<file path="src/rtl/adpcm_xls_dec.sv">
// IMA ADPCM decoder: consumes 4-bit codes (optionally packed two per byte) and
// rebuilds one signed 16-bit PCM sample per code on a registered valid/ready output.
module adpcm_xls_dec #(
    parameter bit PACKED = 1'b1
) (
    input  logic               clk,
    input  logic               rst,
    input  logic [7:0]         in_code,
    input  logic               in_code_vld,
    output logic               in_code_rdy,
    input  logic               in_init,
    input  logic signed [15:0] in_init_pred,
    input  logic [6:0]         in_init_idx,
    output logic [15:0]        out_sample,
    output logic               out_sample_vld,
    input  logic               out_sample_rdy
);

    typedef enum logic [1:0] {
        ST_EMPTY = 2'd0,
        ST_ONE   = 2'd1,
        ST_TWO   = 2'd2
    } state_t;

    localparam logic [15:0] STEP_TAB [0:88] = '{
        16'd7,     16'd8,     16'd9,     16'd10,    16'd11,    16'd12,    16'd13,    16'd14,
        16'd16,    16'd17,    16'd19,    16'd21,    16'd23,    16'd25,    16'd28,    16'd31,
        16'd34,    16'd37,    16'd41,    16'd45,    16'd50,    16'd55,    16'd60,    16'd66,
        16'd73,    16'd80,    16'd88,    16'd97,    16'd107,   16'd118,   16'd130,   16'd143,
        16'd157,   16'd173,   16'd190,   16'd209,   16'd230,   16'd253,   16'd279,   16'd307,
        16'd337,   16'd371,   16'd408,   16'd449,   16'd494,   16'd544,   16'd598,   16'd658,
        16'd724,   16'd796,   16'd876,   16'd963,   16'd1060,  16'd1166,  16'd1282,  16'd1411,
        16'd1552,  16'd1707,  16'd1878,  16'd2066,  16'd2272,  16'd2499,  16'd2749,  16'd3024,
        16'd3327,  16'd3660,  16'd4026,  16'd4428,  16'd4871,  16'd5358,  16'd5894,  16'd6484,
        16'd7132,  16'd7845,  16'd8630,  16'd9493,  16'd10442, 16'd11487, 16'd12635, 16'd13899,
        16'd15289, 16'd16818, 16'd18500, 16'd20350, 16'd22385, 16'd24623, 16'd27086, 16'd29794,
        16'd32767
    };

    function automatic logic [15:0] step_of(input logic [6:0] i);
        logic [15:0] s;
        if (i <= 7'd88) begin
            s = STEP_TAB[i];
        end else begin
            s = 16'd32767;
        end
        return s;
    endfunction

    function automatic logic signed [7:0] adj_of(input logic [2:0] c);
        logic signed [7:0] a;
        case (c)
            3'd4:    a = 8'sd2;
            3'd5:    a = 8'sd4;
            3'd6:    a = 8'sd6;
            3'd7:    a = 8'sd8;
            default: a = -8'sd1;
        endcase
        return a;
    endfunction

    state_t             state_r;
    logic [7:0]         buf_r;
    logic signed [15:0] pred_r;
    logic [6:0]         idx_r;
    logic [15:0]        out_sample_r;
    logic               out_vld_r;

    logic               out_load_s;
    logic               accept_s;
    logic [3:0]         code_s;
    logic [15:0]        step_s;
    logic [17:0]        diff_s;
    logic signed [18:0] sum_s;
    logic [15:0]        pred_next_s;
    logic signed [7:0]  idx_sum_s;
    logic [6:0]         idx_next_s;
    logic [6:0]         init_idx_s;

    assign out_load_s     = (!out_vld_r || out_sample_rdy) && (state_r != ST_EMPTY);
    assign in_code_rdy    = rst && !in_init &&
                            ((state_r == ST_EMPTY) || ((state_r == ST_ONE) && out_load_s));
    assign accept_s       = in_code_vld && in_code_rdy;
    assign out_sample     = out_sample_r;
    assign out_sample_vld = out_vld_r;

    // Decode the pending nibble against the current predictor state.
    always_comb begin
        code_s      = 4'd0;
        pred_next_s = 16'd0;
        idx_next_s  = 7'd0;
        if (state_r == ST_TWO) begin
            code_s = buf_r[3:0];
        end else if (PACKED) begin
            code_s = buf_r[7:4];
        end else begin
            code_s = buf_r[3:0];
        end
        step_s = step_of(idx_r);
        diff_s = {5'd0, step_s[15:3]}
               + (code_s[2] ? {2'd0, step_s} : 18'd0)
               + (code_s[1] ? {3'd0, step_s[15:1]} : 18'd0)
               + (code_s[0] ? {4'd0, step_s[15:2]} : 18'd0);
        sum_s  = code_s[3] ? ({{3{pred_r[15]}}, pred_r} - $signed({1'b0, diff_s}))
                           : ({{3{pred_r[15]}}, pred_r} + $signed({1'b0, diff_s}));
        if (sum_s > 19'sd32767) begin
            pred_next_s = 16'h7FFF;
        end else if (sum_s < -19'sd32768) begin
            pred_next_s = 16'h8000;
        end else begin
            pred_next_s = sum_s[15:0];
        end
        idx_sum_s = $signed({1'b0, idx_r}) + adj_of(code_s[2:0]);
        if (idx_sum_s < 8'sd0) begin
            idx_next_s = 7'd0;
        end else if (idx_sum_s > 8'sd88) begin
            idx_next_s = 7'd88;
        end else begin
            idx_next_s = idx_sum_s[6:0];
        end
        init_idx_s = (in_init_idx > 7'd88) ? 7'd88 : in_init_idx;
    end

    // Predictor, code buffer, pending-code FSM and output register.
    always_ff @(posedge clk) begin
        if (!rst) begin
            state_r      <= ST_EMPTY;
            buf_r        <= 8'd0;
            pred_r       <= 16'sd0;
            idx_r        <= 7'd0;
            out_sample_r <= 16'd0;
            out_vld_r    <= 1'b0;
        end else if (in_init) begin
            // A held output sample survives init and can still be taken.
            pred_r  <= in_init_pred;
            idx_r   <= init_idx_s;
            state_r <= ST_EMPTY;
            if (out_vld_r && out_sample_rdy) begin
                out_vld_r <= 1'b0;
            end else begin
                out_vld_r <= out_vld_r;
            end
        end else begin
            if (out_load_s) begin
                out_sample_r <= pred_next_s;
                out_vld_r    <= 1'b1;
                pred_r       <= pred_next_s;
                idx_r        <= idx_next_s;
            end else if (out_sample_rdy) begin
                out_vld_r <= 1'b0;
            end else begin
                out_vld_r <= out_vld_r;
            end
            case (state_r)
                ST_EMPTY: begin
                    if (accept_s) begin
                        buf_r   <= in_code;
                        state_r <= PACKED ? ST_TWO : ST_ONE;
                    end else begin
                        state_r <= ST_EMPTY;
                    end
                end
                ST_TWO: begin
                    if (out_load_s) begin
                        state_r <= ST_ONE;
                    end else begin
                        state_r <= ST_TWO;
                    end
                end
                ST_ONE: begin
                    if (out_load_s && accept_s) begin
                        buf_r   <= in_code;
                        state_r <= PACKED ? ST_TWO : ST_ONE;
                    end else if (out_load_s) begin
                        state_r <= ST_EMPTY;
                    end else begin
                        state_r <= ST_ONE;
                    end
                end
                default: state_r <= ST_EMPTY;
            endcase
        end
    end

endmodule

</file>
<file path="config.mk">
export PLATFORM = ihp-sg13g2
export DESIGN_NAME = adpcm_xls_dec
export DESIGN_NICKNAME = d
export VERILOG_FILES = /design/src/rtl/adpcm_xls_dec.sv
export SDC_FILE = /design/constraint.sdc
export NUM_CORES = 1
export LEC_CHECK = 0
export BUFFER_PORTS_ARGS = -buffer_cell sg13g2_buf_4
export CORE_MARGIN = 20
export CORE_UTILIZATION = 59
export CTS_CLUSTER_SIZE = 6
export DETAILED_ROUTE_END_ITERATION = 12
export GPL_ROUTABILITY_DRIVEN = 0
export PLACE_DENSITY = 0.8
export SETUP_SLACK_MARGIN = 0.05
export SKIP_CTS_REPAIR_TIMING = 1
export SYNTH_ARGS = -nofsm -noshare
export SYNTH_HDL_FRONTEND = slang
export SYNTH_SLANG_ARGS = --single-unit
</file>
<file path="constraint.sdc">
create_clock -name clk -period 4.35 [get_ports clk]
set_input_delay 0.435 -clock clk [delete_from_list [all_inputs] [get_ports clk]]
set_output_delay 0.435 -clock clk [all_outputs]
set_load 0.03 [all_outputs]
</file>
# Word-level counts from Yosys, hierarchy flattened

Memories as Yosys holds them, arrays and structs flattened.
Index checks and enable logic that the tools add are counted.

Reductions and logical operators: 20
Bitwise gates (word level): 3
Muxes and demuxes: 30
Eq/ne operators: 9
$lt $le $gt $ge: 7
Add/sub/neg operators: 6

Operator list:

| cell                                                          | number |
|---|---|
| two-way mux 16 bit                                            | 8 |
| two-way mux 7 bit                                             | 5 |
| case mux 8 bit (4 select lines)                               | 1 |
| adder 19 x 18 -> 19 bit                                       | 1 |
| > comparator 19 x 16 -> 1 bit (second input constant)         | 1 |
| less-than comparator 19 x 16 -> 1 bit (second input constant) | 1 |
| two-way mux 19 bit                                            | 1 |
| subtractor 19 x 18 -> 19 bit                                  | 1 |
| adder 17 x 15 -> 18 bit                                       | 1 |
| adder 18 x 14 -> 18 bit                                       | 1 |
| adder 13 x 16 -> 17 bit                                       | 1 |
| two-way mux 8 bit                                             | 2 |
| case mux 8 bit (2 select lines)                               | 1 |
| two-way mux 15 bit                                            | 1 |
| two-way mux 14 bit                                            | 1 |
| == test 3 bit (second input constant)                         | 4 |
| adder 8 bit                                                   | 1 |
| >= comparator 8 bit (second input constant)                   | 1 |
| > comparator 8 bit (second input constant)                    | 1 |
| less-than comparator 8 x 1 -> 1 bit (second input constant)   | 1 |
| NOT 7 -> 8 bit                                                | 1 |
| > comparator 7 bit (second input constant)                    | 1 |
| <= comparator 7 bit (second input constant)                   | 1 |
| logical AND 1 bit                                             | 7 |
| 17 further kinds                                              | 30 |

Memories kept: 1
Input bits: 36
Output and inout bits: 18
Register bits after elaboration: 50
Bits in read-only memories: 2048
Logic and storage cells: 82

Memories:

| name            | words | bits a word | read ports | clocked after Yosys merged registers in | write ports | RTL line | RTL |
|---|---|---|---|---|---|---|---|
| (no name shown) | 128   | 16          | 1          | 0                                       | 0           | 43       | `s = STEP_TAB[i];` |

# Depth between registers and ports, before layout

Gate-level depths: netlist (run 1).

Depth after elaboration: 16
Gate-level depth with buffers: 39
Depth with buffers taken out: 28

# Worst setup path after synthesis (run 1)

OpenSTA, ideal clock, no wires.

Path kind: reg-to-reg
Start point: register idx_r[2]
End point: register pred_r[11]
Path buffers: 8
Slack: -0.302 ns
Cell stages (with the launch flop): 37
Period minus slack after synthesis: 4.652 ns
Arrival: 4.521 ns
Data required time: 4.218 ns
Path through: dfrbpq_1 > buf_16 > buf_16 > xnor2_1 > a221oi_1 > nor2b_1 > or4_2 > and2_2 > buf_8 > xnor2_1 > xor2_1 > xnor2_1 > a22oi_1 > o21ai_1 > buf_8 > a21o_2 > a221oi_1 > nor3_1 > o21ai_1 > a221oi_1 > or3_1 > buf_8 > a221oi_1 > a221oi_1 > a22oi_1 > buf_4 > o21ai_1 > a21oi_2 > o21ai_1 > nand3_1 > a21oi_2 > a21oi_2 > o21ai_1 > buf_4 > and2_2 > buf_8 > a221oi_1

Longest elaborated chain between the ends: 16

Ends and longest elaborated chain:

| element                                                                 | RTL line | RTL |
|---|---|---|
| start: declaration                                                      | 65       | `logic [6:0] idx_r;` |
| start signal: assignment                                                | 136      | `idx_r <= init_idx_s;` |
| start signal: assignment                                                | 148      | `idx_r <= idx_next_s;` |
| NOT 7 -> 8 bit (implied by the code)                                    | 43       |  |
| memory (128 x 16 bit)                                                   | --       |  |
| two-way mux 16 bit (implied by the code) (2 in a row)                   | 43       |  |
| two-way mux 16 bit (*)                                                  | 42       | `if (i <= 7'd88) begin` |
| two-way mux 16 bit                                                      | 101      | `+ (code_s[2] ? {2'd0, step_s} : 18'd0)` |
| adder 13 x 16 -> 17 bit                                                 | 101      |  |
| adder 17 x 15 -> 18 bit                                                 | 102      | `+ (code_s[1] ? {3'd0, step_s[15:1]} : 18'd0)` |
| adder 18 x 14 -> 18 bit (*)                                             | 103      | `+ (code_s[0] ? {4'd0, step_s[15:2]} : 18'd0);` |
| adder 19 x 18 -> 19 bit or subtractor 19 x 18 -> 19 bit (tied branches) | 105, 104 |  |
| two-way mux 19 bit (*)                                                  | 104      | `sum_s = code_s[3] ? ({{3{pred_r[15]}}, pred_r} - $signed({1'b0, diff_s}))` |
| less-than comparator 19 x 16 -> 1 bit                                   | 108      | `end else if (sum_s < -19'sd32768) begin` |
| two-way mux 16 bit                                                      | 108      |  |
| two-way mux 16 bit (*)                                                  | 106      | `if (sum_s > 19'sd32767) begin` |
| two-way mux 16 bit (*)                                                  | 144      | `if (out_load_s) begin` |
| two-way mux 16 bit (*)                                                  | 133      | `end else if (in_init) begin` |
| end signal: assignment                                                  | 135      | `pred_r <= in_init_pred;` |
| end signal: assignment                                                  | 147      | `pred_r <= pred_next_s;` |
| end: declaration                                                        | 64       | `logic signed [15:0] pred_r;` |

Mark *: on every way between the ends. The rest lies on a longest branch, timed or not. The select of a mux whose other input is x is not followed.
A chain may end at the register's enable or synchronous reset.

# Final worst setup path (run 1)

Start point: register idx_r[2]
End point: register pred_r[7]

Same word-level chain as after synthesis.

==> results of run 1 <==
-- worst max path at each step --
stage          slack [ns]  depth (start not counted)             to  startpoint
5_1_grt             -0.98                         35     pred_r[12]    idx_r[2]
4_1_cts             -0.52                         33      pred_r[7]    idx_r[4]
3_3_place_gp        -0.32                         33  out_sample[4]    idx_r[4]
6_report            -0.64                         35      pred_r[7]    idx_r[2]
3_5_place_dp        -0.48                         33      pred_r[7]    idx_r[4]
2_1_floorplan       -0.23                         36     pred_r[11]    idx_r[2]
-- synthesized netlist by cell type, drive strengths merged (35+ instances only) --
| library cell | n | area, um2 |
|---|---|---|
| inv | 44 | 245 |
| nor2b | 35 | 325 |
| nand2b | 37 | 357 |
| a21o | 35 | 446 |
| o21ai | 152 | 1380 |
| a21oi | 148 | 1380 |
| a221oi | 57 | 827 |
| dfrbpq | 50 | 2450 |
| and2 | 43 | 394 |
| nand2 | 119 | 871 |
| xnor2 | 72 | 1050 |
| nor2 | 133 | 976 |
| buf | 134 | 1480 |
| nand3 | 41 | 372 |
| nor3 | 45 | 430 |
-- metal layers --
layer	part of all wire [%]	wire (um)	vias up	track usage, %
Metal1	-	-	5676	-
Metal2	45	20500	5451	32.7
Metal3	43	19500	931	21.1
Metal4	11	5130	36	0.647
Metal5	0.56	253	-	0
-- cells by family after synthesis --
kind of cell / Yosys count
buf+inv: 178
simple gates: 565
other cells: 1
compound gates: 419
flops: 50
xor+xnor: 94
mux: 28
-- where the power goes --
part           switching [W]  internal (W)  total, W
logic               0.000662      0.000499   0.00116
registers          0.0000222      0.000659  0.000681
clock network       0.000133      0.000157  0.000290
-- registers in the layout (all words and copies together), names as in the netlist --
name	flops
buf_r	8
idx_r	7
out_sample	16
out_sample_vld	1
pred_r	16
state_r	2
-- cell type report --
class                   instances  area [um2]  area share [%]
repair buffers                572        5020            25.3
tie cells                      50         363            1.83
multi-input cells            1106       11500            58.0
clock buffers                   9         212            1.07
flip-flops and latches         50        2460            12.4
inverters                      44         245            1.23
clock inverters                 6        32.7           0.165
-- critical path: cells and delay by family (launching register included) --
kind                      cells  cell delay (ns)
xor gates and xnor gates      2             0.36
buffers and inverters         7             0.77
DFF                           1             0.23
muxes                         2             0.33
AOI/OAI and AO/OA            16             2.23
and+or+nand+nor               8             0.95
-- per-stage QoR --
stage          hold slack, ns  utilization, %  TNS [ns]  instances
2_1_floorplan           0.308               -     -3.39       1384
3_3_place_gp            0.295            74.2     -9.45       1794
3_5_place_dp            0.295            74.2    -13.78       1794
4_1_cts                 0.306            75.1    -15.17       1809
5_1_grt                 0.347            77.5    -29.83       1837
6_report                0.331            77.5    -19.21       1837
==> flow_metrics.env, run 1 <==
export IMPL_io_pins=54
export IMPL_drive_gt1_share_pct=13.4
export IMPL_post_route_min_period_ns=4.99
export IMPL_hp_class="reg2reg"
export IMPL_critPathSlowestCell="dfrbpq_2"
export IMPL_cpPeakStageDelay_ns=0.23
export IMPL_final_setup_skew_ns=0.00688
export IMPL_r2r_setup_slack_ns=-0.64
export IMPL_ir_drop_uv=3990
export IMPL_startpoint_type="register"
export IMPL_critPathCaptureType="register"
export IMPL_firstDrtPassIters=5
export IMPL_n_tap_cell=0
export IMPL_numCtsBuffers=9
export IMPL_via_count=12094
export IMPL_muxShareOfSynthArea_pct=3.30
export IMPL_timing_final_max_slew_violations=0
export IMPL_pre_cts_ws_ns=-0.476
export IMPL_final_area_um2=19800
export IMPL_path_max_fanout=8
export IMPL_worstHoldEndpoint="out_sample[1]"
export IMPL_ys_ff_latch=50
export IMPL_whs_path_depth=2
export IMPL_numClockSinks=50
export IMPL_total_power_w=0.00213
export IMPL_start_util_pct=60.2
export IMPL_cts_tree="done"
export IMPL_fin_nets=1869
export IMPL_cpMostUsedCell="o21ai_1"
export IMPL_drc=0
export IMPL_design_core_area_um2=25600
export IMPL_num_fill_cells=1145
export IMPL_tightest_slew_ns=0.371
export IMPL_leakagePower_nw=498
export IMPL_grt_setup_unrepaired="yes"
export IMPL_pwr_density_cell_nw_per_um2=107
export IMPL_clk_pin_slew_ns=0.03
export IMPL_die_area_um2=40600
export IMPL_clock_root_buffer="buf_8"
export IMPL_final_common_cell="buf_1"
export IMPL_post_route_period_util_pct=115
export IMPL_ys_flop_type="dfrbpq_1"
export IMPL_outcome="finished, violations left"
export IMPL_die_h_um=202
export IMPL_cap_violations=0
export IMPL_synthCells=1335
export IMPL_via_per_inst=6.58
export IMPL_reg2reg_depth=35
export IMPL_dp_hpwl_um=34900
export IMPL_cp_required_ns=4.40
export IMPL_drv_fanout=0
export IMPL_drt_iter0_drc=1249
export IMPL_regToRegStartpoint="idx_r[2]"
export IMPL_dpl_instance_area_um2=19000
export IMPL_grt_pass1_wl_um=66100
export IMPL_grt_pass1_vias=10570
export IMPL_arrival_ns=5.05
export IMPL_max_slew_margin_pct=85.2
export IMPL_synth_comb_area_leader="simple AND/OR/NAND/NOR gates"
export IMPL_grt_remaining_overflow=0
export IMPL_syn_area_um2=15400
export IMPL_grtUsageTotal_pct=13.3
export IMPL_die_w_um=202
export IMPL_clk_path_buf_depth=2
export IMPL_ys_seq_area_share_pct=15.9
export IMPL_wire_per_inst_um=24.7
export IMPL_reg2reg_to="pred_r[7]"
export IMPL_wl_um=45500
export IMPL_htree_levels=3
export IMPL_hold_viol_final=0
export IMPL_avgSynthCellArea_um2=11.5
export IMPL_yosys_area_share_xor_xnor_pct=8.86
export IMPL_area_growth_pct=28.8
export IMPL_n_antenna_cell=0
export IMPL_grt_max_degree=9
export IMPL_yosysUniqueCellTypes=42
export IMPL_min_from="out_sample[1]"
export IMPL_row_count=42
export IMPL_ant_nets=0
export IMPL_violations="setup timing"
export IMPL_synthSimpleGateAreaFrac_pct=32.7
export IMPL_final_cell_mix="buf_1 (421), o21ai_1 (152), nor2_1 (128), a21oi_1 (119), nand2_1 (113)"
export IMPL_path_class="reg2reg"
export IMPL_yosys_warnings=1
export IMPL_setup_viol=32
export IMPL_clk_latency_ns=0.18
export IMPL_fmax_mhz=200
export IMPL_portBuffers=53
export IMPL_synth_compound_gate_area_share_pct=28.0
export IMPL_antenna_found_initial=0
export IMPL_layout_setup_ws_ns=-0.643
Power figures use the tool's default switching activity.
==> run 2: changes to the inputs <==
--- a/config.mk
+++ b/config.mk
@@ -7,11 +7,11 @@
 export LEC_CHECK = 0
 export BUFFER_PORTS_ARGS = -buffer_cell sg13g2_buf_4
 export CORE_MARGIN = 20
-export CORE_UTILIZATION = 59
-export CTS_CLUSTER_SIZE = 6
+export CORE_UTILIZATION = 60
+export CTS_CLUSTER_SIZE = 7
 export DETAILED_ROUTE_END_ITERATION = 12
 export GPL_ROUTABILITY_DRIVEN = 0
-export PLACE_DENSITY = 0.8
+export PLACE_DENSITY = 0.78
 export SETUP_SLACK_MARGIN = 0.05
 export SKIP_CTS_REPAIR_TIMING = 1
 export SYNTH_ARGS = -nofsm -noshare
==> constraint.sdc (replaced) <==
create_clock -name clk -period 4.65 [get_ports clk]
set_input_delay 0.465 -clock clk [delete_from_list [all_inputs] [get_ports clk]]
set_output_delay 0.465 -clock clk [all_outputs]
set_load 0.03 [all_outputs]
==> run 2 against run 1 <==
The flow still finishes with violations (setup timing). Hold slack got worse by 0.019 ns. Non-clock buffer count down 112. Utilization fell by 0.98 points. Power down 9.9%. Clock skew fell by 0.0031 ns. Global-route usage fell by 0.48 points. Via count is 8.0% lower. Flip-flop and latch count stayed put. Worst setup slack improved by 0.34 ns. Final cell count decreased by 6.1%. Critical path type unchanged.
==> flow_metrics.env, run 2 (synthesis results as in run 1) <==
export IMPL_path_class="reg2reg"
export IMPL_reg2reg_depth=38
export IMPL_setup_viol=32
export IMPL_violations="setup timing"
export IMPL_outcome="finished, violations left"
export IMPL_numCtsBuffers=9
export IMPL_firstDrtPassIters=5
export IMPL_grtUsageTotal_pct=12.8
export IMPL_max_slew_margin_pct=83.1
export IMPL_fin_nets=1757
export IMPL_clock_root_buffer="buf_8"
export IMPL_htree_levels=3
export IMPL_critPathCaptureType="register"
export IMPL_cp_required_ns=4.71
export IMPL_grt_setup_unrepaired="yes"
export IMPL_grt_pass1_vias=10195
export IMPL_via_per_inst=6.45
export IMPL_path_max_fanout=7
export IMPL_multi_input_area_um2=11500
export IMPL_dpl_instance_area_um2=17900
export IMPL_final_cell_mix="buf_1 (331), o21ai_1 (152), nor2_1 (125), a21oi_1 (125), nand2_1 (110)"
export IMPL_regToRegStartpoint="idx_r[1]"
export IMPL_hold_viol_final=0
export IMPL_die_area_um2=40100
export IMPL_ant_nets=0
export IMPL_portBuffers=53
export IMPL_cpMostUsedCell="o21ai_1"
export IMPL_pre_cts_ws_ns=-0.156
export IMPL_timing_final_max_slew_violations=0
export IMPL_n_antenna_cell=0
export IMPL_clk_path_buf_depth=2
export IMPL_hp_class="reg2reg"
export IMPL_num_fill_cells=1242
export IMPL_grt_pass1_wl_um=61900
export IMPL_register_area_um2=2460
export IMPL_final_area_um2=19000
export IMPL_min_from="out_sample[12]"
export IMPL_cp_startpoint="idx_r[1]"
export IMPL_leakagePower_nw=469
export IMPL_arrival_ns=5.01
export IMPL_design_core_area_um2=24800
export IMPL_drv_fanout=0
export IMPL_drive_gt1_share_pct=12.9
export IMPL_drt_iter0_drc=952
export IMPL_ir_drop_uv=2770
export IMPL_critPathSlowestCell="xor2_1"
export IMPL_grt_max_degree=9
export IMPL_final_setup_tns_ns=-7.00
export IMPL_n_tap_cell=0
export IMPL_row_count=41
export IMPL_die_w_um=200
export IMPL_antenna_found_initial=0
export IMPL_via_count=11122
export IMPL_grt_remaining_overflow=0
export IMPL_startpoint_type="register"
export IMPL_clk_latency_ns=0.18
export IMPL_whs_ns=0.311
export IMPL_drc=0
export IMPL_start_util_pct=62.2
export IMPL_final_common_cell="buf_1"
export IMPL_io_pins=54
export IMPL_cts_tree="done"
export IMPL_area_growth_pct=23.0
export IMPL_cpPeakStageDelay_ns=0.23
export IMPL_dp_hpwl_um=32500
export IMPL_final_setup_skew_ns=0.00376
export IMPL_fmax_mhz=202
export IMPL_numClockSinks=50
export IMPL_wl_um=40200
export IMPL_cap_violations=0
export IMPL_clk_pin_slew_ns=0.03
export IMPL_pwr_density_cell_nw_per_um2=101
export IMPL_whs_path_depth=2
export IMPL_die_h_um=200
export IMPL_post_route_period_util_pct=107
export IMPL_wire_per_inst_um=23.3
export IMPL_layout_setup_ws_ns=-0.302
export IMPL_post_route_min_period_ns=4.95
export IMPL_tightest_slew_ns=0.423
run 2: changes by cell type in the layout (fill, tap and decap cells not counted), moves of 6 or more:
cell | previous run | this run
buf_1 | 421 | 331
buf_2 | 70 | 52
a21oi_1 | 119 | 125
a21oi_2 | 29 | 23
run 2: through the flow:
| stage | std cells | utilization, % | total power (W) |
|---|---|---|---|
| 2_1_floorplan | 1384 | - | 0.00127 |
| 3_3_place_gp | 1657 | 72.3 | 0.00153 |
| 3_5_place_dp | 1657 | 72.3 | 0.00156 |
| 4_1_cts | 1672 | 73.3 | 0.00182 |
| 5_1_grt | 1725 | 76.5 | 0.00202 |
| 6_report | 1725 | 76.5 | 0.00192 |
run 2: per-layer routing:
layer | global-route usage, % | wire length (um) | up-vias
Metal3 | 21.5 | 18200 | 597
Metal5 | 0 | 156 | -
Metal1 | - | - | 5453
Metal2 | 30.4 | 18900 | 5054
Metal4 | 0.223 | 3010 | 18
run 2: worst max-delay path: cells and delay by family (launching register included):
kind                      cells  cell delay [ns]
AOI/OAI and AO/OA            14             1.81
xor gates and xnor gates      2             0.37
muxes                         1             0.17
and+or+nand+nor              11             1.07
buffers and inverters        10             1.19
DFF                           1             0.22
run 2: final timing paths:
check,to,slack [ns]
worst max register to register,pred_r[13],-0.30
worst max-delay path,pred_r[13],-0.30
worst min register to register,out_sample[12],0.31
worst min-delay path,out_sample[12],0.31
run 2: cell type report:
cell class,count,share of cell area [%]
clock inverter,6,0.172
tie,50,1.91
clock buffer,9,1.12
multi-input combinational,1106,60.7
timing repair buffer,460,21.8
inverter,44,1.29
sequential,50,13.0
run 2: where the power goes:
group	internal (W)	switching, W	total (W)
logic	0.000432	0.000591	0.00102
clock network	0.000146	0.000115	0.000262
registers	0.000617	0.0000201	0.000637
total	0.00119	0.000726	0.00192
==> run 3: changes to the inputs <==
--- a/config.mk
+++ b/config.mk
@@ -5,13 +5,14 @@
 export SDC_FILE = /design/constraint.sdc
 export NUM_CORES = 1
 export LEC_CHECK = 0
+export ABC_AREA = 1
 export BUFFER_PORTS_ARGS = -buffer_cell sg13g2_buf_4
 export CORE_MARGIN = 20
 export CORE_UTILIZATION = 60
 export CTS_CLUSTER_SIZE = 7
 export DETAILED_ROUTE_END_ITERATION = 12
 export GPL_ROUTABILITY_DRIVEN = 0
-export PLACE_DENSITY = 0.78
+export PLACE_DENSITY = 0.79
 export SETUP_SLACK_MARGIN = 0.05
 export SKIP_CTS_REPAIR_TIMING = 1
 export SYNTH_ARGS = -nofsm -noshare
==> run 3 against run 2 <==
The flow now finishes without violations. Flip-flop and latch count is the same. Non-clock buffer count shrank 263. Critical path depth up 7. Wire length shrank 30%. Via count decreased by 25%. Sequential power shrank 3%. Worst setup slack improved by 0.59 ns. Sequential share of layout area is 3.3 points higher. Clock skew is essentially flat. Cell area is 21% lower. Clock-buffer cell count unchanged. Global-route usage shrank 2.7 points. Largest cell class unchanged.
==> flow_metrics.env, run 3 <==
export IMPL_outcome="finished clean"
export IMPL_pre_cts_ws_ns=0.101
export IMPL_grt_pass1_vias=7660
export IMPL_ys_ff_latch=50
export IMPL_tightest_slew_ns=0.481
export IMPL_grtUsageTotal_pct=10.1
export IMPL_wl_um=28200
export IMPL_fin_nets=1458
export IMPL_via_per_inst=5.84
export IMPL_timing_final_max_slew_violations=0
export IMPL_die_area_um2=35100
export IMPL_arrival_ns=4.41
export IMPL_firstDrtPassIters=5
export IMPL_via_count=8333
export IMPL_max_slew_margin_pct=80.8
export IMPL_final_setup_tns_ns=0
export IMPL_drt_iter0_drc=677
export IMPL_hp_class="reg2reg"
export IMPL_startpoint_type="register"
export IMPL_synthCells=1213
export IMPL_syn_area_um2=13000
export IMPL_start_util_pct=61.8
export IMPL_synth_area_leader_cell="dfrbpq_1"
export IMPL_row_count=38
export IMPL_drv_fanout=0
export IMPL_die_w_um=187
export IMPL_clk_latency_ns=0.18
export IMPL_avgSynthCellArea_um2=10.8
export IMPL_synth_top_cell_area_share_pct=18.8
export IMPL_ir_drop_uv=2870
export IMPL_dp_hpwl_um=22100
export IMPL_final_core_util_pct=71.4
export IMPL_cts_tree="done"
export IMPL_n_tap_cell=0
export IMPL_path_max_fanout=7
export IMPL_pwr_share_comb_pct=48.6
export IMPL_leakagePower_nw=454
export IMPL_seqPwrFrac_pct=36.4
export IMPL_area_growth_pct=15.6
export IMPL_p_clk_share_pct=15.0
export IMPL_setup_viol=0
export IMPL_cap_violations=0
export IMPL_final_common_cell="nand2_1"
export IMPL_fmax_mhz=229
export IMPL_cp_required_ns=4.70
export IMPL_cpMostUsedCell="nand2_2"
export IMPL_post_route_period_util_pct=93.8
export IMPL_power_switching_w=0.000625
export IMPL_drive_gt1_share_pct=20.5
export IMPL_cpPeakStageDelay_ns=0.24
export IMPL_grt_remaining_overflow=0
export IMPL_place_inst=1328
export IMPL_io_pins=54
export IMPL_portBuffers=53
export IMPL_grt_max_degree=9
export IMPL_layout_setup_ws_ns=0.287
export IMPL_wire_per_inst_um=19.8
export IMPL_final_cell_mix="nand2_1 (283), buf_1 (115), nand3_1 (110), inv_1 (109), nor2_1 (104)"
export IMPL_n_antenna_cell=0
export IMPL_path_class="reg2reg"
export IMPL_ys_flop_type="dfrbpq_1"
export IMPL_clk_path_buf_depth=2
export IMPL_numClockSinks=50
export IMPL_drc=0
export IMPL_clk_pin_slew_ns=0.03
export IMPL_synth_area_top_cells="dfrbpq_1 (19%), nand2_1 (17%), nand3_1 (7.7%), a21oi_1 (6.5%), nand2_2 (6.4%)"
export IMPL_htree_levels=3
export IMPL_die_h_um=187
export IMPL_post_synth_top_count_cell="nand2_1"
export IMPL_power_internal_w=0.00108
export IMPL_yosys_top_cells_count="nand2_1 (304), nor2_1 (112), nand3_1 (110), inv_1 (108), a21oi_1 (93)"
export IMPL_hold_viol_final=0
export IMPL_critPathCaptureType="register"
export IMPL_ant_nets=0
export IMPL_final_setup_skew_ns=0.00334
export IMPL_critPathSlowestCell="dfrbpq_2"
export IMPL_ys_seq_area_share_pct=18.8
export IMPL_numCtsBuffers=9
export IMPL_yosys_warnings=1
export IMPL_fin_cells=1426
export IMPL_post_route_min_period_ns=4.36
export IMPL_grt_pass1_wl_um=44000
export IMPL_design_core_area_um2=21100
export IMPL_p_sw_share_pct=36.7
export IMPL_pwr_density_cell_nw_per_um2=113
export IMPL_yosysUniqueCellTypes=35
export IMPL_clock_root_buffer="buf_8"
export IMPL_antenna_found_initial=0
## run 3: per-layer routing
| metal | share of wire (%) | routed length (um) | global-route usage (%) | vias to the layer above |
|---|---|---|---|---|
| Metal1 | - | - | - | 4287 |
| Metal2 | 47 | 13400 | 23.7 | 3639 |
| Metal3 | 45 | 12700 | 17.1 | 383 |
| Metal4 | 6.9 | 1940 | 0.366 | 24 |
| Metal5 | 0.71 | 201 | 0 | - |
## run 3: power by group through the flow
stage          sequential (W)  combinational (W)  clock, W
6_report             0.000620           0.000829  0.000256
5_1_grt              0.000621           0.000914  0.000276
2_1_floorplan        0.000620           0.000639         0
3_3_place_gp         0.000624           0.000727         0
3_5_place_dp         0.000625           0.000732         0
4_1_cts              0.000619           0.000738  0.000259
## run 3: worst max-delay path, delay by kind of cell, from the launching register on
| kind | cells | cell delay (ns) |
|---|---|---|
| DFF | 1 | 0.24 |
| buffers and inverters | 6 | 0.61 |
| and+or+nand+nor | 34 | 2.89 |
| AOI/OAI and AO/OA | 4 | 0.37 |
| xor gates and xnor gates | 1 | 0.11 |
## run 3: kinds of logic after synthesis
kind of cell              share of synthesized area (%)
and+or+nand+nor                                    46.2
AOI/OAI and AO/OA                                  15.9
buffers and inverters                              11.7
xor gates and xnor gates                           7.46
DFF                                                18.8
other                                            0.0557
## run 3: worst paths after layout
path | cells past startpoint | end | slack [ns] | start
max reg2reg | 45 | pred_r[7] | 0.29 | idx_r[1]
max | 45 | pred_r[7] | 0.29 | idx_r[1]
min reg2reg | 2 | buf_r[0] | 0.29 | buf_r[0]
min | 2 | buf_r[0] | 0.29 | buf_r[0]
## run 3: area by class of cell
cell class | instances | area [um2]
fillers | 1123 | 6030
clock inverters | 6 | 32.7
repair buffers | 197 | 2030
tie cells | 50 | 363
clock buffers | 9 | 212
flip-flops and latches | 50 | 2460
inverters | 127 | 775
multi-input cells | 987 | 9200
## run 3: per-stage QoR
stage | cell area (um2) | power [W] | hold slack [ns]
floorplan | 13400 | 0.00126 | 0.266
global placement | 13900 | 0.00135 | 0.281
detailed placement | 13900 | 0.00136 | 0.285
CTS | 14100 | 0.00162 | 0.295
global route | 15100 | 0.00181 | 0.313
finish | 15100 | 0.00170 | 0.292
